Note: the PDK is modified. The flow below ran on ASAP7 with modified .lib files, in which the cells' delays, pin capacitances and power were randomly rescaled. The results are therefore not those of the original ASAP7. The other PDK files (.lef, .gds, wire RC) are unchanged.

## config.mk

```make
export PLATFORM = asap7
export DESIGN_NAME = hist_lut_loader
export DESIGN_NICKNAME = d
export VERILOG_FILES = /design/src/rtl/hist_eq_pkg.sv /design/src/rtl/hist_lut_scale.sv /design/src/rtl/hist_lut_loader.sv
export SDC_FILE = /design/constraint.sdc
export NUM_CORES = 1
export LEC_CHECK = 0
export BC_NLDM_LIB_FILES = /design/modified/asap7sc7p5t_AO_RVT_FF_nldm_211120.lib /design/modified/asap7sc7p5t_INVBUF_RVT_FF_nldm_220122.lib /design/modified/asap7sc7p5t_OA_RVT_FF_nldm_211120.lib /design/modified/asap7sc7p5t_SIMPLE_RVT_FF_nldm_211120.lib /design/modified/asap7sc7p5t_SEQ_RVT_FF_nldm_220123.lib
export BUFFER_PORTS_ARGS = -buffer_cell BUFx2_ASAP7_75t_R
export CAP_MARGIN = 10
export CORE_MARGIN = 1
export CORE_UTILIZATION = 60
export CORNER = BC
export DETAILED_ROUTE_END_ITERATION = 6
export GPL_TIMING_DRIVEN = 0
export PLACE_DENSITY = 0.81
export SYNTH_ARGS = -nofsm -noshare
export SYNTH_HDL_FRONTEND = slang
export SYNTH_HIERARCHICAL = 1
export SYNTH_MINIMUM_KEEP_SIZE = 0
export SYNTH_SLANG_ARGS = --single-unit
```

## constraint.sdc

```tcl
# times in ps, capacitances in fF
create_clock -name clk -period 2340 [get_ports clk]
set_input_delay 234 -clock clk [delete_from_list [all_inputs] [get_ports clk]]
set_output_delay 234 -clock clk [all_outputs]
set_load 2 [all_outputs]
```

## src/rtl/hist_eq_pkg.sv

```systemverilog
// Shared constants for the histogram-equalisation LUT loader: bin count, LUT ceiling,
// FSM state encoding and the depth of the read/accumulate/scale pipeline.
package hist_eq_pkg;
  localparam int         NBINS    = 256;
  localparam logic [7:0] LUT_MAX  = 8'd255;
  localparam int         PIPE_LAT = 3;

  localparam logic [1:0] S_IDLE  = 2'd0;
  localparam logic [1:0] S_READ  = 2'd1;
  localparam logic [1:0] S_DRAIN = 2'd2;
  localparam logic [1:0] S_FIN   = 2'd3;
endpackage

```

## src/rtl/hist_lut_scale.sv

```systemverilog
// Scale stage: prod = cdf*SCALE + half-LSB, registered, then shifted and clamped to 0..255.
// Address and valid travel with the data so the output is a self-contained write strobe.
module hist_lut_scale
  import hist_eq_pkg::*;
#(
  parameter int BIN_W   = 20,
  parameter int SCALE_W = 16,
  parameter int SCALE   = 13926,
  parameter int SHIFT   = 24
) (
  input  logic             clk,
  input  logic             rst,
  input  logic             in_valid,
  input  logic [7:0]       in_addr,
  input  logic [BIN_W-1:0] in_cdf,
  output logic             out_valid,
  output logic [7:0]       out_addr,
  output logic [7:0]       out_data
);
  localparam int PROD_W = BIN_W + SCALE_W;
  localparam logic [PROD_W-1:0]  ROUND_ONE = 1;
  localparam logic [PROD_W-1:0]  ROUND     = ROUND_ONE << (SHIFT - 1);
  localparam logic [SCALE_W-1:0] SCALE_C   = SCALE_W'(SCALE);

  logic              valid_q, valid_d;
  logic [7:0]        addr_q, addr_d;
  logic [PROD_W-1:0] prod_q, prod_d;
  logic [PROD_W-1:0] shifted;

  always_comb begin
    valid_d = in_valid;
    addr_d  = in_valid ? in_addr : addr_q;
    prod_d  = prod_q;
    if (in_valid)
      prod_d = {{SCALE_W{1'b0}}, in_cdf} * {{BIN_W{1'b0}}, SCALE_C} + ROUND;
  end

  always_ff @(posedge clk or posedge rst) begin
    if (rst) begin
      valid_q <= 1'b0;
      addr_q  <= '0;
      prod_q  <= '0;
    end else begin
      valid_q <= valid_d;
      addr_q  <= addr_d;
      prod_q  <= prod_d;
    end
  end

  always_comb begin
    shifted   = prod_q >> SHIFT;
    out_valid = valid_q;
    out_addr  = valid_q ? addr_q : 8'd0;
    out_data  = 8'd0;
    if (valid_q)
      out_data = (shifted > PROD_W'(LUT_MAX)) ? LUT_MAX : shifted[7:0];
  end
endmodule

```

## src/rtl/hist_lut_loader.sv

```systemverilog
// Per-frame LUT rebuild: reads 256 histogram bins, accumulates a saturating CDF and
// streams scaled LUT writes. `define HIST_CLEAR_EN clears each bin as it is read.
module hist_lut_loader
  import hist_eq_pkg::*;
#(
  parameter int BIN_W   = 20,
  parameter int SCALE_W = 16,
  parameter int SCALE   = 13926,
  parameter int SHIFT   = 24
) (
  input  logic             clk,
  input  logic             rst,
  input  logic             start,
  output logic             hist_rden,
  output logic [7:0]       hist_rdaddr,
  input  logic [BIN_W-1:0] hist_q,
  output logic             hist_wren,
  output logic [7:0]       hist_wraddr,
  output logic             update,
  output logic [7:0]       update_address,
  output logic [7:0]       update_data,
  output logic             busy,
  output logic             done,
  output logic             overrun
);
  // update is a push-only strobe: the LUT accepts a write on every cycle update=1,
  // there is no ready; the address/data pair is valid only in that cycle.
  logic [1:0]       state_q, state_d;
  logic [7:0]       rd_cnt_q, rd_cnt_d;
  logic [1:0]       drain_cnt_q, drain_cnt_d;
  logic             rd_valid_q, rd_valid_d;
  logic [7:0]       rd_addr_q, rd_addr_d;
  logic [BIN_W-1:0] cdf_q, cdf_d;
  logic             cdf_valid_q, cdf_valid_d;
  logic [7:0]       cdf_addr_q, cdf_addr_d;
  logic [BIN_W:0]   cdf_sum;
  logic             start_accept;

  assign start_accept = start && (state_q == S_IDLE || state_q == S_FIN);

  always_ff @(posedge clk or posedge rst) begin
    if (rst) begin
      state_q     <= S_IDLE;
      rd_cnt_q    <= '0;
      drain_cnt_q <= '0;
      rd_valid_q  <= 1'b0;
      rd_addr_q   <= '0;
      cdf_q       <= '0;
      cdf_valid_q <= 1'b0;
      cdf_addr_q  <= '0;
    end else begin
      state_q     <= state_d;
      rd_cnt_q    <= rd_cnt_d;
      drain_cnt_q <= drain_cnt_d;
      rd_valid_q  <= rd_valid_d;
      rd_addr_q   <= rd_addr_d;
      cdf_q       <= cdf_d;
      cdf_valid_q <= cdf_valid_d;
      cdf_addr_q  <= cdf_addr_d;
    end
  end

  always_comb begin
    state_d     = state_q;
    rd_cnt_d    = rd_cnt_q;
    drain_cnt_d = drain_cnt_q;
    case (state_q)
      S_IDLE, S_FIN: begin
        if (start) begin
          state_d  = S_READ;
          rd_cnt_d = 8'd0;
        end else begin
          state_d = S_IDLE;
        end
      end
      S_READ: begin
        rd_cnt_d = rd_cnt_q + 8'd1;
        if (rd_cnt_q == 8'(NBINS - 1)) begin
          state_d     = S_DRAIN;
          drain_cnt_d = 2'd0;
        end
      end
      S_DRAIN: begin
        drain_cnt_d = drain_cnt_q + 2'd1;
        if (drain_cnt_q == 2'(PIPE_LAT - 1)) state_d = S_FIN;
      end
      default: state_d = S_IDLE;
    endcase
  end

  // Accumulate one cycle after the read; the sum carries an extra bit to detect saturation.
  always_comb begin
    rd_valid_d  = (state_q == S_READ);
    rd_addr_d   = rd_cnt_q;
    cdf_sum     = {1'b0, cdf_q} + {1'b0, hist_q};
    cdf_d       = cdf_q;
    if (start_accept)
      cdf_d = '0;
    else if (rd_valid_q)
      cdf_d = cdf_sum[BIN_W] ? {BIN_W{1'b1}} : cdf_sum[BIN_W-1:0];
    cdf_valid_d = rd_valid_q;
    cdf_addr_d  = rd_addr_q;
  end

  always_comb begin
    hist_rden   = (state_q == S_READ);
    hist_rdaddr = (state_q == S_READ) ? rd_cnt_q : 8'd0;
    busy        = (state_q == S_READ) || (state_q == S_DRAIN);
    done        = (state_q == S_FIN);
    overrun     = start && busy;
`ifdef HIST_CLEAR_EN
    hist_wren   = rd_valid_q;
    hist_wraddr = rd_valid_q ? rd_addr_q : 8'd0;
`else
    hist_wren   = 1'b0;
    hist_wraddr = 8'd0;
`endif
  end

  hist_lut_scale #(
    .BIN_W  (BIN_W),
    .SCALE_W(SCALE_W),
    .SCALE  (SCALE),
    .SHIFT  (SHIFT)
  ) u_scale (
    .clk      (clk),
    .rst      (rst),
    .in_valid (cdf_valid_q),
    .in_addr  (cdf_addr_q),
    .in_cdf   (cdf_q),
    .out_valid(update),
    .out_addr (update_address),
    .out_data (update_data)
  );
endmodule

```

## asap7_excerpts/config.mk

```make
# Some lines of asap7/config.mk
# A value set with ?= is a default, which the design's own settings replace.
export DONT_USE_CELLS          = *x1p*_ASAP7* *xp*_ASAP7*
export DONT_USE_CELLS          += SDF* ICG*
export IO_PLACER_H             ?= M4
export IO_PLACER_V             ?= M5
export PLACE_DENSITY ?= 0.60
export MIN_ROUTING_LAYER       ?= M2
export MIN_CLK_ROUTING_LAYER   ?= M4
export MAX_ROUTING_LAYER       ?= M7
```

## asap7_excerpts/tech.lef

```lef
# Some lines of asap7/lef/asap7_tech_1x_201209.lef
LAYER M2
  TYPE ROUTING ;
  DIRECTION HORIZONTAL ;
  WIDTH 0.018 ;
  PITCH 0.045 0.036 ;
END M2
LAYER M3
  TYPE ROUTING ;
  DIRECTION VERTICAL ;
  PITCH 0.036 ;
  WIDTH 0.018 ;
END M3
LAYER M4
  TYPE ROUTING ;
  DIRECTION HORIZONTAL ;
  PITCH 0.048 ;
  WIDTH 0.024 ;
END M4
LAYER M5
  TYPE ROUTING ;
  DIRECTION VERTICAL ;
  PITCH 0.048 ;
  WIDTH 0.024 ;
END M5
LAYER M6
  TYPE ROUTING ;
  DIRECTION HORIZONTAL ;
  PITCH 0.064 ;
  WIDTH 0.032 ;
END M6
LAYER M7
  TYPE ROUTING ;
  DIRECTION VERTICAL ;
  PITCH 0.064 ;
  WIDTH 0.032 ;
  TYPE ROUTING ;
  DIRECTION VERTICAL ;
END M7
# Some lines of asap7/lef/asap7sc7p5t_28_R_1x_220121a.lef
SITE asap7sc7p5t
  CLASS CORE ;
  SIZE 0.054 BY 0.270 ;
END asap7sc7p5t
```

## asap7_excerpts/setRC.tcl

```tcl
# Some lines of asap7/setRC.tcl
# kohm/um and fF/um, for estimates until the routed wires are extracted.
set_layer_rc -layer M2 -resistance 4.62311E-02 -capacitance 1.84542E-01
set_layer_rc -layer M3 -resistance 3.63251E-02 -capacitance 1.53955E-01
set_layer_rc -layer M4 -resistance 2.03083E-02 -capacitance 1.89434E-01
set_layer_rc -layer M5 -resistance 1.93005E-02 -capacitance 1.71593E-01
set_layer_rc -layer M6 -resistance 1.18619E-02 -capacitance 1.76146E-01
set_layer_rc -layer M7 -resistance 1.25311E-02 -capacitance 1.47030E-01
set_wire_rc -signal -resistance 3.23151E-02 -capacitance 1.73323E-01
set_wire_rc -clock -resistance 5.13971E-02 -capacitance 1.44549E-01
```

## asap7_excerpts/modified/cells.lib

```liberty
/* modified .lib (not the original values) */
/* An excerpt, not the whole library; the values are the modified ones that the flow read. Cells:
   for some kinds of gate, the type with the most instances after synthesis of the first run. Some
   cells of the worst setup path after layout of the first run are included. Delay tables are given
   for some arcs of that path, cut to the rows and columns near its slews and loads. Where several
   tables fit an arc's edges, the slowest sets its delay; tables that set no delay on this path are
   left out. Further tables are examples, with their first few index points only. All files have the
   units and conditions of the first. Other cells, attributes and tables are omitted. */
/* /design/modified/asap7sc7p5t_AO_RVT_FF_nldm_211120.lib (modified) */
library (asap7sc7p5t_AO_RVT_FF_nldm_211120) {
  delay_model : table_lookup;
  capacitive_load_unit (1,ff);
  leakage_power_unit : "1pW";
  time_unit : "1ps";
  voltage_unit : "1V";
  input_threshold_pct_fall : 50;
  input_threshold_pct_rise : 50;
  nom_voltage : 0.77;
  output_threshold_pct_fall : 50;
  output_threshold_pct_rise : 50;
  slew_lower_threshold_pct_fall : 10;
  slew_lower_threshold_pct_rise : 10;
  slew_upper_threshold_pct_fall : 90;
  slew_upper_threshold_pct_rise : 90;
  lu_table_template (delay_template_7x7_x1) {
    variable_1 : input_net_transition;
    variable_2 : total_output_net_capacitance;
  }
  cell (AO21x1_ASAP7_75t_R) {
    area : 0.08748;
    leakage_power () {
      value : 124.663;
    }
    pin (Y) {
      direction : output;
      function : "(A1 * A2) + (B)";
      max_capacitance : 46.08;
    }
    pin (A1) {
      direction : input;
      capacitance : 0.576607;
    }
    pin (A2) {
      direction : input;
      capacitance : 0.589781;
    }
    pin (B) {
      direction : input;
      capacitance : 0.590051;
    }
  }
  cell (AO221x1_ASAP7_75t_R) {
    area : 0.1458;
    pin (Y) {
      direction : output;
      function : "(A1 * A2) + (B1 * B2) + (C)";
      max_capacitance : 46.08;
      timing () {
        related_pin : "B1";
        timing_sense : positive_unate;
        timing_type : combinational;
        when : "(A1 * !A2 * B2 * !C)";
        cell_rise (delay_template_7x7_x1) {
          index_1 ("5, 10, 20");
          index_2 ("0.72, 1.44, 2.88");
          values ( \
            "26.5949, 30.6852, 37.6877", \
            "28.7173, 32.7945, 39.7749", \
            "33.1243, 37.1894, 44.1677" \
          );
        }
      }
    }
    pin (A1) {
      direction : input;
      capacitance : 0.48769;
    }
    pin (A2) {
      direction : input;
      capacitance : 0.455897;
    }
    pin (B1) {
      direction : input;
      capacitance : 0.530505;
    }
    pin (B2) {
      direction : input;
      capacitance : 0.499955;
    }
    pin (C) {
      direction : input;
      capacitance : 0.497003;
    }
  }
}
/* /design/modified/asap7sc7p5t_INVBUF_RVT_FF_nldm_220122.lib (modified) */
library (asap7sc7p5t_INVBUF_RVT_FF_nldm_211120) {
  lu_table_template (delay_template_7x7_x1) {
    variable_1 : input_net_transition;
    variable_2 : total_output_net_capacitance;
  }
  cell (BUFx2_ASAP7_75t_R) {
    area : 0.0729;
    leakage_power () {
      value : 103.505;
    }
    pin (Y) {
      direction : output;
      function : "A";
      max_capacitance : 92.16;
      timing () {
        related_pin : "A";
        timing_sense : positive_unate;
        timing_type : combinational;
        cell_rise (delay_template_7x7_x1) {
          index_1 ("20, 40, 80");
          index_2 ("5.76, 11.52");
          values ( \
            "32.4209, 43.1262", \
            "37.6612, 48.4686", \
            "44.5798, 55.3072" \
          );
        }
      }
    }
    pin (A) {
      direction : input;
      capacitance : 0.525108;
    }
  }
  cell (INVx1_ASAP7_75t_R) {
    area : 0.04374;
    leakage_power () {
      value : 41.4226;
    }
    pin (Y) {
      direction : output;
      function : "!A";
      max_capacitance : 46.08;
      timing () {
        related_pin : "A";
        timing_sense : negative_unate;
        timing_type : combinational;
        cell_rise (delay_template_7x7_x1) {
          index_1 ("20, 40");
          index_2 ("2.88, 5.76, 11.52, 23.04");
          values ( \
            "20.5751, 30.3077, 49.551, 88.0041", \
            "27.4441, 39.179, 58.7273, 97.3341" \
          );
        }
      }
    }
    pin (A) {
      direction : input;
      capacitance : 0.683716;
    }
  }
}
/* /design/modified/asap7sc7p5t_OA_RVT_FF_nldm_211120.lib (modified) */
library (asap7sc7p5t_OA_RVT_FF_nldm_211120) {
  lu_table_template (delay_template_7x7_x1) {
    variable_1 : input_net_transition;
    variable_2 : total_output_net_capacitance;
  }
  cell (OA21x2_ASAP7_75t_R) {
    area : 0.10206;
    leakage_power () {
      value : 168.118;
    }
    pin (Y) {
      direction : output;
      function : "(A1 * B) + (A2 * B)";
      max_capacitance : 92.16;
      timing () {
        related_pin : "A2";
        timing_sense : positive_unate;
        timing_type : combinational;
        cell_fall (delay_template_7x7_x1) {
          index_1 ("20, 40");
          index_2 ("1.44, 2.88");
          values ( \
            "33.4218, 37.2618", \
            "40.7859, 44.7858" \
          );
        }
      }
    }
    pin (A1) {
      direction : input;
      capacitance : 0.643091;
    }
    pin (A2) {
      direction : input;
      capacitance : 0.67443;
    }
    pin (B) {
      direction : input;
      capacitance : 0.661774;
    }
  }
}
/* /design/modified/asap7sc7p5t_SIMPLE_RVT_FF_nldm_211120.lib (modified) */
library (asap7sc7p5t_SIMPLE_RVT_FF_nldm_250407) {
  lu_table_template (delay_template_7x7) {
    variable_1 : input_net_transition;
    variable_2 : total_output_net_capacitance;
  }
  power_lut_template (power_template_7x7) {
    variable_1 : input_transition_time;
    variable_2 : total_output_net_capacitance;
  }
  cell (AND2x2_ASAP7_75t_R) {
    area : 0.08748;
    cell_leakage_power : 89.5617;
    leakage_power () {
      value : 89.5617;
    }
    pin (Y) {
      direction : output;
      function : "(A * B)";
      max_capacitance : 92.16;
    }
    pin (A) {
      direction : input;
      capacitance : 0.542906;
    }
    pin (B) {
      direction : input;
      capacitance : 0.553931;
    }
  }
  cell (AND3x1_ASAP7_75t_R) {
    area : 0.08748;
    pin (Y) {
      direction : output;
      function : "(A * B * C)";
      max_capacitance : 46.08;
      timing () {
        related_pin : "A";
        timing_sense : positive_unate;
        timing_type : combinational;
        cell_rise (delay_template_7x7) {
          index_1 ("5, 10, 20");
          index_2 ("0.72, 1.44, 2.88, 5.76");
          values ( \
            "25.4947, 29.6382, 36.7136, 49.424", \
            "27.5272, 31.6477, 38.712, 51.4424", \
            "31.5561, 35.6982, 42.7848, 55.5079" \
          );
        }
      }
    }
    pin (A) {
      direction : input;
      capacitance : 0.627189;
    }
    pin (B) {
      direction : input;
      capacitance : 0.587949;
    }
    pin (C) {
      direction : input;
      capacitance : 0.6196;
    }
  }
  cell (FAx1_ASAP7_75t_R) {
    area : 0.20412;
    cell_leakage_power : 117.798;
    leakage_power () {
      value : 117.798;
    }
    pin (CON) {
      direction : output;
      function : "(!A * !B) + (!A * !CI) + (!B * !CI)";
      max_capacitance : 46.08;
      internal_power () {
        related_pin : "CI";
        rise_power (power_template_7x7) {
          index_1 ("5, 10");
          index_2 ("0.72, 1.44");
          values ( \
            "0.394657, 0.397375", \
            "0.388849, 0.393112" \
          );
        }
      }
    }
    pin (SN) {
      direction : output;
      function : "(A * B * !CI) + (A * !B * CI) + (!A * B * CI) + (!A * !B * !CI)";
      max_capacitance : 46.08;
      timing () {
        related_pin : "B";
        timing_sense : positive_unate;
        timing_type : combinational;
        when : "(!A * CI)";
        cell_fall (delay_template_7x7) {
          index_1 ("20, 40, 80, 160");
          index_2 ("1.44, 2.88, 5.76, 11.52");
          values ( \
            "51.7792, 75.3435, 121.606, 213.575", \
            "59.6075, 83.5006, 129.885, 221.906", \
            "72.1955, 98.6317, 146.496, 238.775", \
            "89.9611, 120.92, 175.506, 272.29" \
          );
        }
      }
    }
    pin (A) {
      direction : input;
      capacitance : 2.5541;
    }
    pin (B) {
      direction : input;
      capacitance : 2.80247;
    }
    pin (CI) {
      direction : input;
      capacitance : 2.06411;
    }
  }
  cell (NAND2x1_ASAP7_75t_R) {
    area : 0.08748;
    cell_leakage_power : 74.4833;
    leakage_power () {
      value : 74.4833;
    }
    pin (Y) {
      direction : output;
      function : "(!A) + (!B)";
      max_capacitance : 46.08;
      timing () {
        related_pin : "A";
        timing_sense : negative_unate;
        timing_type : combinational;
        cell_rise (delay_template_7x7) {
          index_1 ("20, 40, 80");
          index_2 ("0.72, 1.44");
          values ( \
            "14.1384, 16.8945", \
            "18.9664, 22.5085", \
            "26.0212, 30.6673" \
          );
        }
      }
    }
    pin (A) {
      direction : input;
      capacitance : 1.04661;
    }
    pin (B) {
      direction : input;
      capacitance : 1.04813;
    }
  }
  cell (NOR2x1_ASAP7_75t_R) {
    area : 0.08748;
    cell_leakage_power : 36.6983;
    leakage_power () {
      value : 36.6983;
    }
    pin (Y) {
      direction : output;
      function : "(!A * !B)";
      max_capacitance : 46.08;
      timing () {
        related_pin : "A";
        timing_sense : negative_unate;
        timing_type : combinational;
        cell_rise (delay_template_7x7) {
          index_1 ("5, 10");
          index_2 ("0.72, 1.44, 2.88");
          values ( \
            "7.61952, 9.74092, 13.8901", \
            "8.98815, 11.1773, 15.3472" \
          );
        }
      }
    }
    pin (A) {
      direction : input;
      capacitance : 1.00228;
    }
    pin (B) {
      direction : input;
      capacitance : 1.01585;
    }
  }
  cell (OR2x2_ASAP7_75t_R) {
    area : 0.08748;
    cell_leakage_power : 132.431;
    leakage_power () {
      value : 132.431;
    }
    pin (Y) {
      direction : output;
      function : "(A) + (B)";
      max_capacitance : 92.16;
      timing () {
        related_pin : "A";
        timing_sense : positive_unate;
        timing_type : combinational;
        cell_rise (delay_template_7x7) {
          index_1 ("5, 10");
          index_2 ("1.44, 2.88, 5.76");
          values ( \
            "13.141, 15.3079, 19.1278", \
            "14.5768, 16.7381, 20.5651" \
          );
        }
      }
    }
    pin (A) {
      direction : input;
      capacitance : 0.522448;
    }
    pin (B) {
      direction : input;
      capacitance : 0.520558;
    }
  }
  cell (TIEHIx1_ASAP7_75t_R) {
    area : 0.04374;
    cell_leakage_power : 1.3924;
    leakage_power () {
      value : 1.3924;
    }
    pin (H) {
      direction : output;
      function : "1";
    }
  }
  cell (XNOR2x2_ASAP7_75t_R) {
    area : 0.16038;
    cell_leakage_power : 213.024;
    leakage_power () {
      value : 213.024;
    }
    pin (Y) {
      direction : output;
      function : "(A * B) + (!A * !B)";
      max_capacitance : 92.16;
      timing () {
        related_pin : "B";
        timing_sense : positive_unate;
        timing_type : combinational;
        when : "A";
        cell_fall (delay_template_7x7) {
          index_1 ("10, 20, 40, 80, 160");
          index_2 ("1.44, 2.88, 5.76");
          values ( \
            "31.5972, 35.7415, 42.5858", \
            "35.0375, 39.1591, 46.0246", \
            "40.7908, 45.0597, 52.0276", \
            "49.3533, 53.7933, 61.0374", \
            "62.0719, 66.8926, 74.5185" \
          );
        }
      }
      timing () {
        related_pin : "B";
        timing_sense : negative_unate;
        timing_type : combinational;
        when : "!A";
        cell_fall (delay_template_7x7) {
          index_1 ("10, 20, 40, 80, 160, 320");
          index_2 ("2.88, 5.76");
          values ( \
            "45.643, 52.4862", \
            "48.7207, 55.5793", \
            "52.9374, 59.7371", \
            "58.8626, 65.6907", \
            "66.6569, 73.5102", \
            "76.2586, 83.1314" \
          );
        }
      }
      internal_power () {
        related_pin : "B";
        rise_power (power_template_7x7) {
          index_1 ("5, 10");
          index_2 ("1.44, 2.88");
          values ( \
            "0.922507, 0.937066", \
            "0.913694, 0.927382" \
          );
        }
      }
    }
    pin (A) {
      direction : input;
      capacitance : 1.23375;
    }
    pin (B) {
      direction : input;
      capacitance : 1.15635;
    }
  }
}
/* /design/modified/asap7sc7p5t_SEQ_RVT_FF_nldm_220123.lib (modified) */
library (asap7sc7p5t_SEQ_RVT_FF_nldm_220123) {
  lu_table_template (delay_template_7x7) {
    variable_1 : input_net_transition;
    variable_2 : total_output_net_capacitance;
  }
  power_lut_template (passive_power_template_7x1) {
    variable_1 : input_transition_time;
  }
  cell (DFFASRHQNx1_ASAP7_75t_R) {
    area : 0.37908;
    leakage_power () {
      value : 200.205;
    }
    pin (QN) {
      direction : output;
      function : "IQN";
      max_capacitance : 46.08;
      timing () {
        related_pin : "CLK";
        timing_sense : non_unate;
        timing_type : rising_edge;
        cell_fall (delay_template_7x7) {
          index_1 ("20, 40");
          index_2 ("1.44, 2.88, 5.76");
          values ( \
            "45.2216, 51.6101, 61.3373", \
            "49.4099, 55.7891, 65.5242" \
          );
        }
      }
    }
    pin (CLK) {
      direction : input;
      capacitance : 0.573593;
      internal_power () {
        when : "(!D * !RESETN * !SETN * !QN)";
        rise_power (passive_power_template_7x1) {
          index_1 ("5, 10, 20");
          values ( \
            "0.357915, 0.352736, 0.34772" \
          );
        }
      }
    }
    pin (D) {
      direction : input;
      capacitance : 0.710709;
    }
    pin (RESETN) {
      direction : input;
      capacitance : 0.915316;
    }
    pin (SETN) {
      direction : input;
      capacitance : 1.32748;
    }
    ff (IQN,IQNN) {
      clear : "!SETN";
      clocked_on : "CLK";
      next_state : "!D";
      preset : "!RESETN";
    }
  }
}
```

(results with the modified .lib)
Word-level counts from Yosys, hierarchy flattened
Index checks and enable logic that the tools add are counted.

storage, ports and cells
  flip-flop bits (word level) = 95
  latch bits = 0
  memory bits (writable) = 0
  ROM bits = 0
  word-level logic and storage cells = 52
  memories kept = 0

operators by class
  add/subtract/negate cells = 4
  $mul = 1
  div/mod/pow operators = 0
  magnitude comparators = 1
  equality and inequality tests = 8
  shift operators = 0
  muxes and demuxes = 15
  bitwise logic cells = 0
  reductions and logical operators = 12

operators with widths
  kind                    number
  $mux 20                 3
  $mux 8                  5
  $add 34x24->35 const B  1
  $mul 20x13->33 const B  1
  $add 20x20->21          1
  $pmux 8 s2              1
  $gt 12x8->1 const B     1
  $add 8x1->8 const B     1
  $eq 8x8->1 const B      1
  $eq 2x2->1 const B      3
  $mux 2                  3
  $pmux 2 s3              1
  $reduce_and 2->1        3
  $reduce_bool 2->1       3
  $ne 2x2->1 const B      2
  $pmux 2 s2              1
  $add 2x1->2 const B     1
  $eq 2x1->1 const B      1
  $logic_and 1x1->1       2
  $logic_not 2->1         1
  $logic_or 1x1->1        2
  $ne 2x1->1 const B      1
  $reduce_or 2->1         1
  $mux 1                  1

Logic depth before layout (Yosys ltp)
Gate-level depths: netlist of the first run.

  depth in word-level cells = 4
  depth in mapped cells = 24
  depth with buffers taken out = 23

By module
Netlist of the first run, hierarchy kept.

by module, submodules not included
  module           instances  cells an instance  area an instance (um^2)  sequential area each (um^2)
  hist_lut_scale   1          760                89.098                   7.203
  hist_lut_loader  1          370                50.520                   18.954

Worst setup path before layout of the first run
Ideal clock, no wire load.

  path kind = reg-to-reg
  from = register cdf_q[16]
  to = register u_scale.prod_q[32]
  data arrival time = 934.1 ps
  required time = 2332.6 ps
  setup slack = 1398.5 ps
  stages on the path, launching flop included = 22
  clock period less this slack = 941.5 ps
  path through = DFFASRHQNx1 INVx1 BUFx2 AND2x2 XNOR2x2 XNOR2x2 FAx1 INVx1 FAx1 FAx1 XNOR2x2 NAND2x1 OA31x2 AO221x1 AND3x1 AND3x1 XOR2x2 OR5x1 OR3x1 OR4x2 OR4x1 OA211x2

between the ends
  word-level cells in the longest chain between the ends = 2

RTL lines
  element                 line                   source
  start, declared         hist_lut_loader.sv:33  logic [BIN_W-1:0] cdf_q, cdf_d;
  start signal, assigned  hist_lut_loader.sv:48  cdf_q <= '0;
  start signal, assigned  hist_lut_loader.sv:57  cdf_q <= cdf_d;
  $mul 20x13->33          hist_lut_scale.sv:35   prod_d = {{SCALE_W{1'b0}}, in_cdf} * {{BIN_W{1'b0}}, SCALE_C} + ROUND;
  $add 34x24->35          hist_lut_scale.sv:35
  end signal, assigned    hist_lut_scale.sv:46   prod_q <= prod_d;
  end, declared           hist_lut_scale.sv:27   logic [PROD_W-1:0] prod_q, prod_d;

Every way passes these cells.
A chain may end at the register's enable or synchronous reset.

Worst setup path after layout of the first run
  from = register cdf_q[16]
  to = register u_scale.prod_q[31]

The elaborated chain is that of the path after synthesis.

Cells and area after synthesis of the first run, for the excerpt's cell types
cells by type
  library cell      number  area of all instances (um^2)
  INVx1             208     9.098
  XNOR2x2           113     18.123
  AND2x2            78      6.823
  FAx1              75      15.309
  NAND2x1           73      6.386
  DFFASRHQNx1       69      26.157
  AO21x1            55      4.811
  OA21x2            43      4.389
  BUFx2             41      2.989
  AND3x1            39      3.412
  NOR2x1            32      2.799
  OR2x2             31      2.712
  AO221x1           15      2.187
  TIEHIx1           2       0.087
  other types (37)  256     34.336
  total             1130    139.618

Worst setup path after layout of the first run, arc by arc
Loads are pin plus wire capacitance. Wire resistance can move a delay away from a plain table lookup.

start of the path
  path kind = reg-to-reg
  clock arrival at the launching flip-flop = 67.2 ps

arc by arc
  library cell  timing arc  edge in and out  input wire delay (ps)  input transition (ps)  fanout  output load (fF)  arc delay (ps)
  DFFASRHQNx1   CLK->QN     rise->fall       0.0                    25.7                   2       1.99              48.8
  INVx1         A->Y        fall->rise       0.1                    22.8                   7       7.38              36.7
  BUFx2         A->Y        rise->rise       0.5                    62.3                   10      7.65              44.6
  AND2x2        B->Y        rise->rise       0.9                    37.8                   7       8.00              50.2
  XNOR2x2       A->Y        rise->fall       0.7                    46.0                   3       4.05              58.4
  XNOR2x2       B->Y        fall->rise       0.6                    26.0                   1       2.13              42.7
  FAx1          CI->CON     rise->fall       0.1                    18.2                   1       1.11              21.6
  FAx1          CON->SN     fall->rise       0.0                    29.7                   1       0.78              19.7
  INVx1         A->Y        rise->fall       0.1                    35.4                   1       2.38              20.1
  FAx1          CI->CON     fall->rise       0.3                    26.0                   5       4.43              51.3
  FAx1          CON->SN     rise->fall       0.0                    87.3                   1       2.86              41.5
  FAx1          B->SN       fall->fall       0.2                    78.4                   4       4.93              129.5
  XNOR2x2       B->Y        fall->fall       0.9                    133.0                  4       3.42              63.7
  NAND2x1       A->Y        fall->rise       0.3                    26.1                   1       1.12              17.2
  OA31x2        A1->Y       rise->rise       0.1                    18.2                   3       2.34              41.6
  AO221x1       B1->Y       rise->rise       0.2                    19.6                   1       0.66              32.6
  AND3x1        A->Y        rise->rise       0.0                    17.1                   2       2.38              39.1
  OAI22x1       A1->Y       rise->fall       0.2                    30.1                   1       1.25              22.2
  AOI21x1       B->Y        fall->rise       0.1                    26.0                   2       3.27              32.0
  OA21x2        A1->Y       rise->rise       0.4                    43.2                   2       2.84              42.4
  OA21x2        A1->Y       rise->rise       0.7                    21.5                   2       2.10              33.8
  XNOR2x2       B->Y        rise->fall       0.3                    17.1                   4       4.29              51.0
  XOR2x1        B->Y        fall->fall       0.3                    26.1                   1       1.01              35.8
  OA21x2        A2->Y       fall->fall       0.2                    22.3                   1       0.86              32.7

end of the path
  data arrival time = 1083.6 ps
  required time = 2403.5 ps
  setup slack = 1319.9 ps

(results with the modified .lib)
==> reports/metrics.csv, run 1 <==
metric,value,unit
status,"complete, no violations",
synth cell count leaders,"INVx1 (208), XNOR2x2 (113), AND2x2 (78), FAx1 (75), NAND2x1 (73)",
Hold Fails Final Rpt,0,
die area,298,µm²
multi-input gate area in the final layout,99.6,µm²
FF-to-FF End,u_scale/prod_q[31],
Seq cells post-synth,69,
Critical Path RT,2404,ps
routed length on M4,225,µm
layout cell share with drive strength beyond 1,38.7,%
Initial Util,60.6,%
CTS Buf Count,9,
largest area contributor in the netlist,DFFASRHQNx1,
Synth top area share,18.7,%
Clock Skews,6.34,ps
Register Area,26.2,µm²
pin count of the biggest net entering global routing,27,
Final Max Slew Viols,0,
RSZ-0062 raised after global routing,no,
Sink Count,69,
Total Neg Setup Slack,0,ps
first-pass GRT wire length,4.08,mm
CTS root buf,BUFx4,
M3 Wirelength,1.30,mm
Yosys warnings,33,
Boundary Pins,61,
Routed WL,2.46,mm
Hold Path End,cdf_addr_q[0],
drt drc,0,
vias,9692,
Worst R2R Setup Slack,1320,ps
Post-synth ARST share,100,%
Synth Instances,1130,
gr usage total,10.1,%
post-route ant nets,0,
Max Cap Viol,0,
most frequent CP cell,XNOR2x2,
IO Port Bufs,51,
Critical-path top delay cell,FAx1,
syn avg cell area,0.124,µm²
FP Rows,56,
crit share post-route,43.6,%
CP Launch Type,flip-flop,
global route overflow,0,
headroom to the max-slew limit,48.4,%
die width,17.3,µm
vias in the first global route,8837,
Final #Nets,1366,
DR top layer,M5,
Hold Crit Class,reg -> reg,
most common cell in the synthesized netlist,INVx1,
synth top area cells,"DFFASRHQNx1 (19%), XNOR2x2 (13%), FAx1 (11%)",
area grow syn2layout,9.04,%
CORE AREA,230,µm²
Max H-tree Level,3,
critical path arrival,1084,ps
Reg-to-Reg Start,cdf_q[16],
Max stage delay on crit path,130,ps
"Reg clk slew, reported paths",26,ps
hold path cells,1,
ys flop type,DFFASRHQNx1,
critical path class,reg -> reg,
cts hold-fix bufs,0,
f_max,980,MHz
Worst-Skew Late Latency,70,ps
# fillers,1224,
routed len/inst,1.78,µm
worst-margin pin slew,165,ps
"Cell Area, Synth",140,µm²
final setup fails,0,
CTS tree,done,
DRT iter0 DRCs,205,
Worst Path Max Fanout,10,
register area share after synthesis,18.7,%
R2R depth,21,
die span in y,17.3,µm
Antenna Cells,0,
HP Start,cdf_addr_d[0],
Unique masters post-synth,51,
min Tclk post-route,1020,ps
Post-CTS Setup Inserts,0,
CTS max path bufs,2,
HPWL Detailed,2.11,mm
critical path endpoint category,flip-flop,
First-pass DRT Iterations,6,
WL M2,881,µm
Vias/cell,7.00,
RePlAce Congestion,0.576,
"critical path, cell by cell","INVx1, BUFx2, AND2x2, XNOR2x2, XNOR2x2, FAx1, INVx1, FAx1, FAx1, XNOR2x2, NAND2x1, OA31x2, AO221x1, AND3x1, OAI22x1, AOI21x1, OA21x2, OA21x2, XNOR2x2, XOR2x1, OA21x2",
PostCTS Resize Cnt,0,
-- layer usage --
| layer | vias to the layer above | GRT usage (%) |
|---|---|---|
| M1 | 3691 | - |
| M2 | 5412 | 23.6 |
| M3 | 535 | 21.9 |
| M4 | 54 | 1.58 |
| M5 | 0 | 1.91 |
| M6 | 0 | 0 |
| M7 | - | 0 |
-- registers in the layout, summed over array words and instances, names as in the netlist --
signal	flops
cdf_valid_q	1
rd_addr_d	8
state_q	2
cdf_valid_d	1
u_scale/out_valid	1
u_scale/prod_q	10
cdf_addr_d	8
u_scale/addr_q	8
cdf_addr_q	8
drain_cnt_q	2
cdf_q	20
-- worst max path at each step --
stage,startpoint,end,slack (ps),cells past startpoint
floorplan,cdf_q[16],u_scale/prod_q[32],1399,21
global placement,cdf_q[16],u_scale/prod_q[31],1326,21
detailed placement,cdf_q[16],u_scale/prod_q[31],1319,21
CTS,cdf_q[16],u_scale/prod_q[31],1314,21
global route,cdf_q[16],u_scale/prod_q[31],1275,21
finish,cdf_q[16],u_scale/prod_q[31],1320,21
-- cells by family (layout without fill, tap and decap cells) --
group                    Yosys count  after routing  synth area share [%]
adder cells (fa/ha/maj)          102            102                  13.5
buffers and inverters            267            335                  9.85
AO/OA/AOI/OAI                    226            226                  19.8
flip-flops                        69             69                  18.7
other                              3             78                0.0940
XOR/XNOR                         151            151                  17.4
AND/OR/NAND/NOR                  312            312                  20.6
-- cell type report --
| type | count | share of cell area (%) |
|---|---|---|
| multi-input cells | 791 | 65.4 |
| flip-flops and latches | 69 | 17.2 |
| tie cells | 78 | 2.24 |
| inverters | 216 | 6.30 |
| repair buffers | 52 | 2.65 |
| clock buffers | 10 | 0.670 |
| clock inverters | 6 | 0.661 |
| well taps | 112 | 2.15 |
| plain buffers | 51 | 2.74 |
-- critical path: cells and delay by family (launching register included) --
| kind | cells | cell delay [ps] |
|---|---|---|
| AND/OR/NAND/NOR | 3 | 107 |
| AO/OA/AOI/OAI | 7 | 237 |
| buffers and inverters | 3 | 101 |
| adder cells (fa/ha/maj) | 3 | 264 |
| XOR/XNOR | 5 | 252 |
| flip-flops | 1 | 49 |
-- through the flow --
step	instances	util [%]	cell area (µm²)	hold slack, ps	worst slack, ps
5_1_grt	1385	66.1	152	32.4	1275
3_5_place_dp	1369	65.2	150	33.5	1319
6_report	1385	66.1	152	31.7	1320
2_1_floorplan	1205	-	143	33.2	1399
4_1_cts	1385	66.1	152	31.3	1314
3_3_place_gp	1368	65.1	150	33.3	1326
-- layout by cell type, fill, tap and decap left out, types with 8 or more instances in the layout --
cell         netlist  routed
NOR2x1            32      32
AO32x1            14      14
TIEHIx1            2      69
OR2x2             31      31
AO221x1           15      15
MAJx2             27      27
BUFx2             41      92
AOI211x1          11      11
AOI21x1           19      19
FAx1              75      75
INVx1            208     207
AND2x2            78      78
INVx2              7       8
XOR2x2            32      32
OR3x1             26      26
AO22x1            12      12
AND3x1            39      39
XNOR2x2          113     113
NAND2x1           73      73
AO21x1            55      55
DFFASRHQNx1       69      69
OA21x2            43      43
OA211x2           16      16
TIELOx1            1       9
OR4x1              8       8
BUFx4              1      11
Power of run 1 is not shown: default switching activity piles up to over one toggle a cycle in this logic, so the estimate is an artifact.
==> run 2: changes to the inputs <==
==> constraint.sdc (replaced) <==
# times in ps, capacitances in fF
create_clock -name clk -period 1010 [get_ports clk]
set_input_delay 101 -clock clk [delete_from_list [all_inputs] [get_ports clk]]
set_output_delay 101 -clock clk [all_outputs]
set_load 2 [all_outputs]
(results with the modified .lib)
==> run 2 against run 1 <==
Critical path depth rose by 1; largest cell class unchanged; final cell count rose by 0.22%; core utilization rose by 0.12 points.
==> reports/metrics.csv, run 2 (synthesized netlist as in run 1, its figures left out) <==
metric,value,unit,change
crit share post-route,95.3,%,was 43.6%
RSZ-0062 raised after global routing,no,,unchanged
Reg-to-Reg Start,cdf_q[11],,was cdf_q[16]
IO Port Bufs,51,,unchanged
gr usage total,10.1,%,about the same
Max stage delay on crit path,81,ps,was 130 ps
die span in y,17.3,µm,unchanged
FF-to-FF End,u_scale/prod_q[31],,unchanged
f_max,1040,MHz,was 980 MHz
global route overflow,0,,unchanged
Register Area,26.2,µm²,unchanged
critical path class,reg -> reg,,unchanged
Critical Path RT,1074,ps,was 2404 ps
Initial Util,60.6,%,unchanged
"critical path, cell by cell","INVx1, BUFx2, XOR2x2, XNOR2x2, XNOR2x2, FAx1, INVx1, FAx1, INVx1, FAx1, XOR2x2, AND4x1, AND5x1, NAND3x1, AO211x2, AND3x1, XOR2x2, OR5x1, OR3x1, OR4x2, XOR2x1, OA21x2",,"was INVx1, BUFx2, AND2x2, XNOR2x2, XNOR2x2, FAx1, INVx1, FAx1, FAx1, XNOR2x2, NAND2x1, OA31x2, AO221x1, AND3x1, OAI22x1, AOI21x1, OA21x2, OA21x2, XNOR2x2, XOR2x1, OA21x2"
headroom to the max-slew limit,47.8,%,was 48.4%
Sink Count,69,,unchanged
"Reg clk slew, reported paths",26,ps,about the same
pin count of the biggest net entering global routing,27,,unchanged
Routed WL,2.47,mm,was 2.46 mm
Boundary Pins,61,,unchanged
Worst-Skew Late Latency,70,ps,about the same
CTS max path bufs,2,,unchanged
Clock Skews,6.25,ps,was 6.34 ps
Total Neg Setup Slack,0,ps,unchanged
Max H-tree Level,3,,unchanged
critical path endpoint category,flip-flop,,unchanged
Worst R2R Setup Slack,47,ps,was 1320 ps
WHS,31.6,ps,was 31.7 ps
worst-margin pin slew,167,ps,was 165 ps
Worst path top cell family by delay,XOR/XNOR gates,,was adder cells
Final Max Slew Viols,0,,unchanged
CORE AREA,230,µm²,unchanged
FP Rows,56,,unchanged
Hold Path End,cdf_addr_q[0],,unchanged
CTS tree,done,,unchanged
routed len/inst,1.78,µm,about the same
hold path cells,1,,unchanged
layout cell share with drive strength beyond 1,38.9,%,was 38.7%
"commonest non-fill, non-tap cells in the layout","INVx1 (206), XNOR2x2 (113), BUFx2 (92), AND2x2 (78), FAx1 (75)",,"was INVx1 (207), XNOR2x2 (113), BUFx2 (92), AND2x2 (78), FAx1 (75)"
# fillers,1220,,was 1224
area grow syn2layout,9.24,%,was 9.04%
multi-input gate area in the final layout,99.6,µm²,unchanged
die area,298,µm²,unchanged
Worst Path Max Fanout,6,,was 10
Vias/cell,6.98,,was 7.00
setup ws final,47.0,ps,was 1320 ps
Critical-path top delay cell,FAx1,,unchanged
HPWL Detailed,2.11,mm,unchanged
drt drc,0,,unchanged
CP Launch Type,flip-flop,,unchanged
vias,9685,,was 9692
DRT iter0 DRCs,199,,was 205
Hold Crit Class,reg -> reg,,unchanged
"Buf+Inv Stages, Crit Path",4,,was 3
final setup fails,0,,unchanged
die width,17.3,µm,unchanged
vias in the first global route,8852,,was 8837
CTS root buf,BUFx4,,unchanged
min Tclk post-route,963,ps,was 1020 ps
First-pass DRT Iterations,6,,unchanged
Antenna Cells,0,,unchanged
R2R depth,22,,was 21
dpl ws,-10.8,ps,was 1319 ps
CTS Buf Count,9,,unchanged
Max Cap Viol,0,,unchanged
Hold Fails Final Rpt,0,,unchanged
Top reg by flops,cdf_q,,unchanged
Final #Nets,1369,,was 1366
largest registers,"cdf_q x20, u_scale/prod_q x10",,unchanged
critical path arrival,1027,ps,was 1084 ps
first-pass GRT wire length,4.09,mm,was 4.08 mm
RePlAce Congestion,0.576,,unchanged
cts hold-fix bufs,0,,unchanged
status,"complete, no violations",,unchanged
post-route ant nets,0,,unchanged
HP Start,cdf_addr_d[0],,unchanged
"most common cell after layout, fill and taps aside",INVx1,,unchanged
max reg flops,20,,unchanged
## run 2: changes by cell type in the layout (fill, tap and decap cells not counted)
cell   previous run  this run
BUFx3             3         6
INVx1           207       206
INVx2             8         9
## run 2: metrics by stage
step | instances | area, µm² | utilization, %
after floorplan | 1205 | 143 | -
after global placement | 1368 | 150 | 65.1
after detailed placement | 1369 | 150 | 65.2
after CTS | 1387 | 152 | 66.2
after global routing | 1388 | 153 | 66.2
final | 1388 | 153 | 66.2
## run 2: timing repair
action | CTS | global route
setup endpoints to repair | 3 | 4
setup buffers | 2 | 1
gates resized for setup | 0 | 1
pin swaps | 1 | 1
## run 2: layout make-up
type | count | area share [%]
multi-input combinational | 791 | 65.3
sequential | 69 | 17.1
buffer | 51 | 2.73
clock inverter | 6 | 0.660
timing repair buffer | 55 | 2.82
inverter | 216 | 6.30
tap | 112 | 2.14
clock buffer | 10 | 0.669
tie | 78 | 2.24
## run 2: worst register-to-register path, stage delays in order, from the launching register on
cell,delay (ps)
DFFASRHQNx1,54
INVx1,23
BUFx2,35
XOR2x2,70
XNOR2x2,54
XNOR2x2,39
FAx1,40
INVx1,24
FAx1,64
INVx1,24
FAx1,81
XOR2x2,67
AND4x1,50
AND5x1,61
NAND3x1,12
AO211x2,29
AND3x1,24
XOR2x2,36
OR5x1,36
OR3x1,36
OR4x2,38
XOR2x1,32
OA21x2,33
## run 2: routing by layer
metal / up-vias / wire (µm) / global-route usage (%) / part of all wire (%)
M7: - / 0 / 0 / 0
M6: 0 / 0 / 0 / 0
M5: 0 / 53 / 1.91 / 2.1
M4: 56 / 229 / 1.58 / 9.3
M3: 525 / 1310 / 22.0 / 53
M2: 5408 / 875 / 23.6 / 35
M1: 3696 / - / - / -
## run 2: worst max path at each step
stage	start	to	slack (ps)	depth (start not counted)
final	cdf_q[11]	u_scale/prod_q[31]	47	22
after global routing	cdf_q[4]	u_scale/prod_q[31]	12	23
after CTS	cdf_q[4]	u_scale/prod_q[32]	10	22
after detailed placement	cdf_q[16]	u_scale/prod_q[31]	-11	21
after global placement	cdf_q[16]	u_scale/prod_q[31]	-4	21
after floorplan	cdf_q[16]	u_scale/prod_q[32]	69	21
Power of run 2 is left out for the same reason.
==> run 3: changes to the inputs <==
--- a/config.mk
+++ b/config.mk
@@ -8,12 +8,13 @@
 export BC_NLDM_LIB_FILES = /design/modified/asap7sc7p5t_AO_RVT_FF_nldm_211120.lib /design/modified/asap7sc7p5t_INVBUF_RVT_FF_nldm_220122.lib /design/modified/asap7sc7p5t_OA_RVT_FF_nldm_211120.lib /design/modified/asap7sc7p5t_SIMPLE_RVT_FF_nldm_211120.lib /design/modified/asap7sc7p5t_SEQ_RVT_FF_nldm_220123.lib
 export BUFFER_PORTS_ARGS = -buffer_cell BUFx2_ASAP7_75t_R
 export CAP_MARGIN = 10
+export CORE_ASPECT_RATIO = 0.8
 export CORE_MARGIN = 1
-export CORE_UTILIZATION = 60
+export CORE_UTILIZATION = 55
 export CORNER = BC
 export DETAILED_ROUTE_END_ITERATION = 6
 export GPL_TIMING_DRIVEN = 0
-export PLACE_DENSITY = 0.81
+export PLACE_DENSITY = 0.75
 export SYNTH_ARGS = -nofsm -noshare
 export SYNTH_HDL_FRONTEND = slang
 export SYNTH_HIERARCHICAL = 1
(results with the modified .lib)
==> run 3 against run 2 <==
Register-to-register slack lost 10 ps; via count grew 1.1%; first-iteration DRC count grew 57%; final area grew 0.33%; flip-flop and latch count is the same; fmax shrank 1.0%; critical path depth is the same; worst setup slack lost 10 ps; clock-buffer cell count is the same; critical endpoint is now u_scale/prod_q[32].
==> reports/metrics.csv, run 3 (synthesized netlist as in run 1, its figures left out) <==
metric,value,unit,change
final cell count without fillers,1380,,was 1388
Worst-Skew Late Latency,71,ps,was 70 ps
pin count of the biggest net entering global routing,28,,was 27
Hold Path End,cdf_addr_q[2],,was cdf_addr_q[0]
cts hold-fix bufs,0,,unchanged
CORE AREA,249,µm²,was 230 µm²
min Tclk post-route,973,ps,was 963 ps
Vias/cell,7.10,,was 6.98
Worst R2R Setup Slack,37,ps,was 47 ps
die width,19.8,µm,was 17.3 µm
HPWL Detailed,2.18,mm,was 2.11 mm
vias,9796,,was 9685
Antenna Cells,0,,unchanged
Reg-to-Reg Start,cdf_q[11],,unchanged
die area,322,µm²,was 298 µm²
vias in the first global route,8884,,was 8852
DRT iter0 DRCs,312,,was 199
critical path endpoint category,flip-flop,,unchanged
HP Start,cdf_addr_d[2],,was cdf_addr_d[0]
final core area utilization,61.3,%,was 66.2%
Boundary Pins,61,,unchanged
CTS root buf,BUFx4,,unchanged
WL M2,1.02,mm,was 875 µm
worst-margin pin slew,167,ps,about the same
max reg flops,20,,unchanged
"most common cell after layout, fill and taps aside",INVx1,,unchanged
global route overflow,0,,unchanged
Hold Fails Final Rpt,0,,unchanged
CP Launch Type,flip-flop,,unchanged
routed length on M4,283,µm,was 229 µm
RSZ-0062 raised after global routing,no,,unchanged
hold path cells,1,,unchanged
CTS tree,done,,unchanged
"commonest non-fill, non-tap cells in the layout","INVx1 (206), XNOR2x2 (113), BUFx2 (92), AND2x2 (78), FAx1 (75)",,unchanged
routed len/inst,1.85,µm,was 1.78 µm
crit share post-route,96.4,%,was 95.3%
f_max,1030,MHz,was 1040 MHz
critical path class,reg -> reg,,unchanged
drt drc,0,,unchanged
M3 Wirelength,1.19,mm,was 1.31 mm
gr usage total,9.95,%,was 10.1%
first-pass GRT wire length,4.25,mm,was 4.09 mm
critical path arrival,1036,ps,was 1027 ps
Top reg by flops,cdf_q,,unchanged
First-pass DRT Iterations,4,,was 6
Final Max Slew Viols,0,,unchanged
status,"complete, no violations",,unchanged
Final #Nets,1369,,unchanged
Hold Crit Class,reg -> reg,,unchanged
final setup fails,0,,unchanged
Initial Util,56.0,%,was 60.6%
IO Port Bufs,51,,unchanged
Max Cap Viol,0,,unchanged
CTS Buf Count,9,,unchanged
Worst Path Max Fanout,6,,unchanged
post-route ant nets,0,,unchanged
Sink Count,69,,unchanged
FP Rows,52,,was 56
Critical Path RT,1073,ps,was 1074 ps
Max H-tree Level,3,,unchanged
CTS max path bufs,2,,unchanged
WHS,30.9,ps,was 31.6 ps
R2R depth,22,,unchanged
headroom to the max-slew limit,47.7,%,was 47.8%
"Reg clk slew, reported paths",29,ps,was 26 ps
area grow syn2layout,9.60,%,was 9.24%
largest registers,"cdf_q x20, u_scale/prod_q x10",,unchanged
die span in y,16.3,µm,was 17.3 µm
layout cell share with drive strength beyond 1,38.9,%,unchanged
Placed Cells,1361,,was 1369
Clock Skews,6.75,ps,was 6.25 ps
RePlAce Congestion,0.586,,was 0.576
Routed WL,2.55,mm,was 2.47 mm
FF-to-FF End,u_scale/prod_q[32],,was u_scale/prod_q[31]
[run 3: cell type report]
cell class                 count  area (µm²)
multi-input combinational    791        99.6
fill                        1320        96.4
sequential                    69        26.2
inverter                     216        9.61
timing repair buffer          55        4.30
buffer                        51        4.17
tie                           78        3.41
tap                          104        3.03
clock inverter                 6        1.52
clock buffer                  10        1.24
[run 3: metrics by stage]
stage          setup WS [ps]  TNS (ps)  cell area (µm²)
2_1_floorplan           68.5         0              143
6_report                36.9         0              153
5_1_grt                 3.95         0              153
3_5_place_dp           -19.3     -52.2              150
3_3_place_gp           -9.56     -18.5              150
4_1_cts                 7.72         0              153
[run 3: routing by layer]
metal	GRT usage (%)	vias to the layer above	part of all wire, %
M2	26.4	5448	40
M1	-	3701	-
M4	1.97	54	11
M3	18.7	593	47
M5	1.59	0	2.2
M6	0	0	0
M7	0	-	0
[run 3: worst max-delay path by stage]
| stage | start | cells after the start | endpoint | slack (ps) |
|---|---|---|---|---|
| floorplan | cdf_q[16] | 21 | u_scale/prod_q[32] | 69 |
| global placement | cdf_q[16] | 21 | u_scale/prod_q[31] | -10 |
| detailed placement | cdf_q[16] | 21 | u_scale/prod_q[32] | -19 |
| CTS | cdf_q[4] | 22 | u_scale/prod_q[32] | 8 |
| global route | cdf_q[11] | 22 | u_scale/prod_q[31] | 4 |
| finish | cdf_q[11] | 22 | u_scale/prod_q[32] | 37 |
[run 3: repair_timing]
item                                    4_1_cts  5_1_grt
gates resized for setup                       0        1
pin swaps                                     1        1
endpoints found under the setup margin        5        5
setup buffers                                 2        1
[run 3: critical path, cell delays in order, from the launching register on]
cell         delay [ps]
DFFASRHQNx1          55
INVx1                24
BUFx2                35
XOR2x2               70
XNOR2x2              46
XNOR2x2              45
FAx1                 41
INVx1                24
FAx1                 65
INVx1                25
FAx1                 87
XOR2x2               67
AND4x1               49
AND5x1               59
NAND3x1              12
AO211x2              28
AND3x1               23
XOR2x2               35
OR5x1                35
OR3x1                34
OR4x2                38
OR4x1                24
OA211x2              40
Power of run 3 is left out for the same reason.
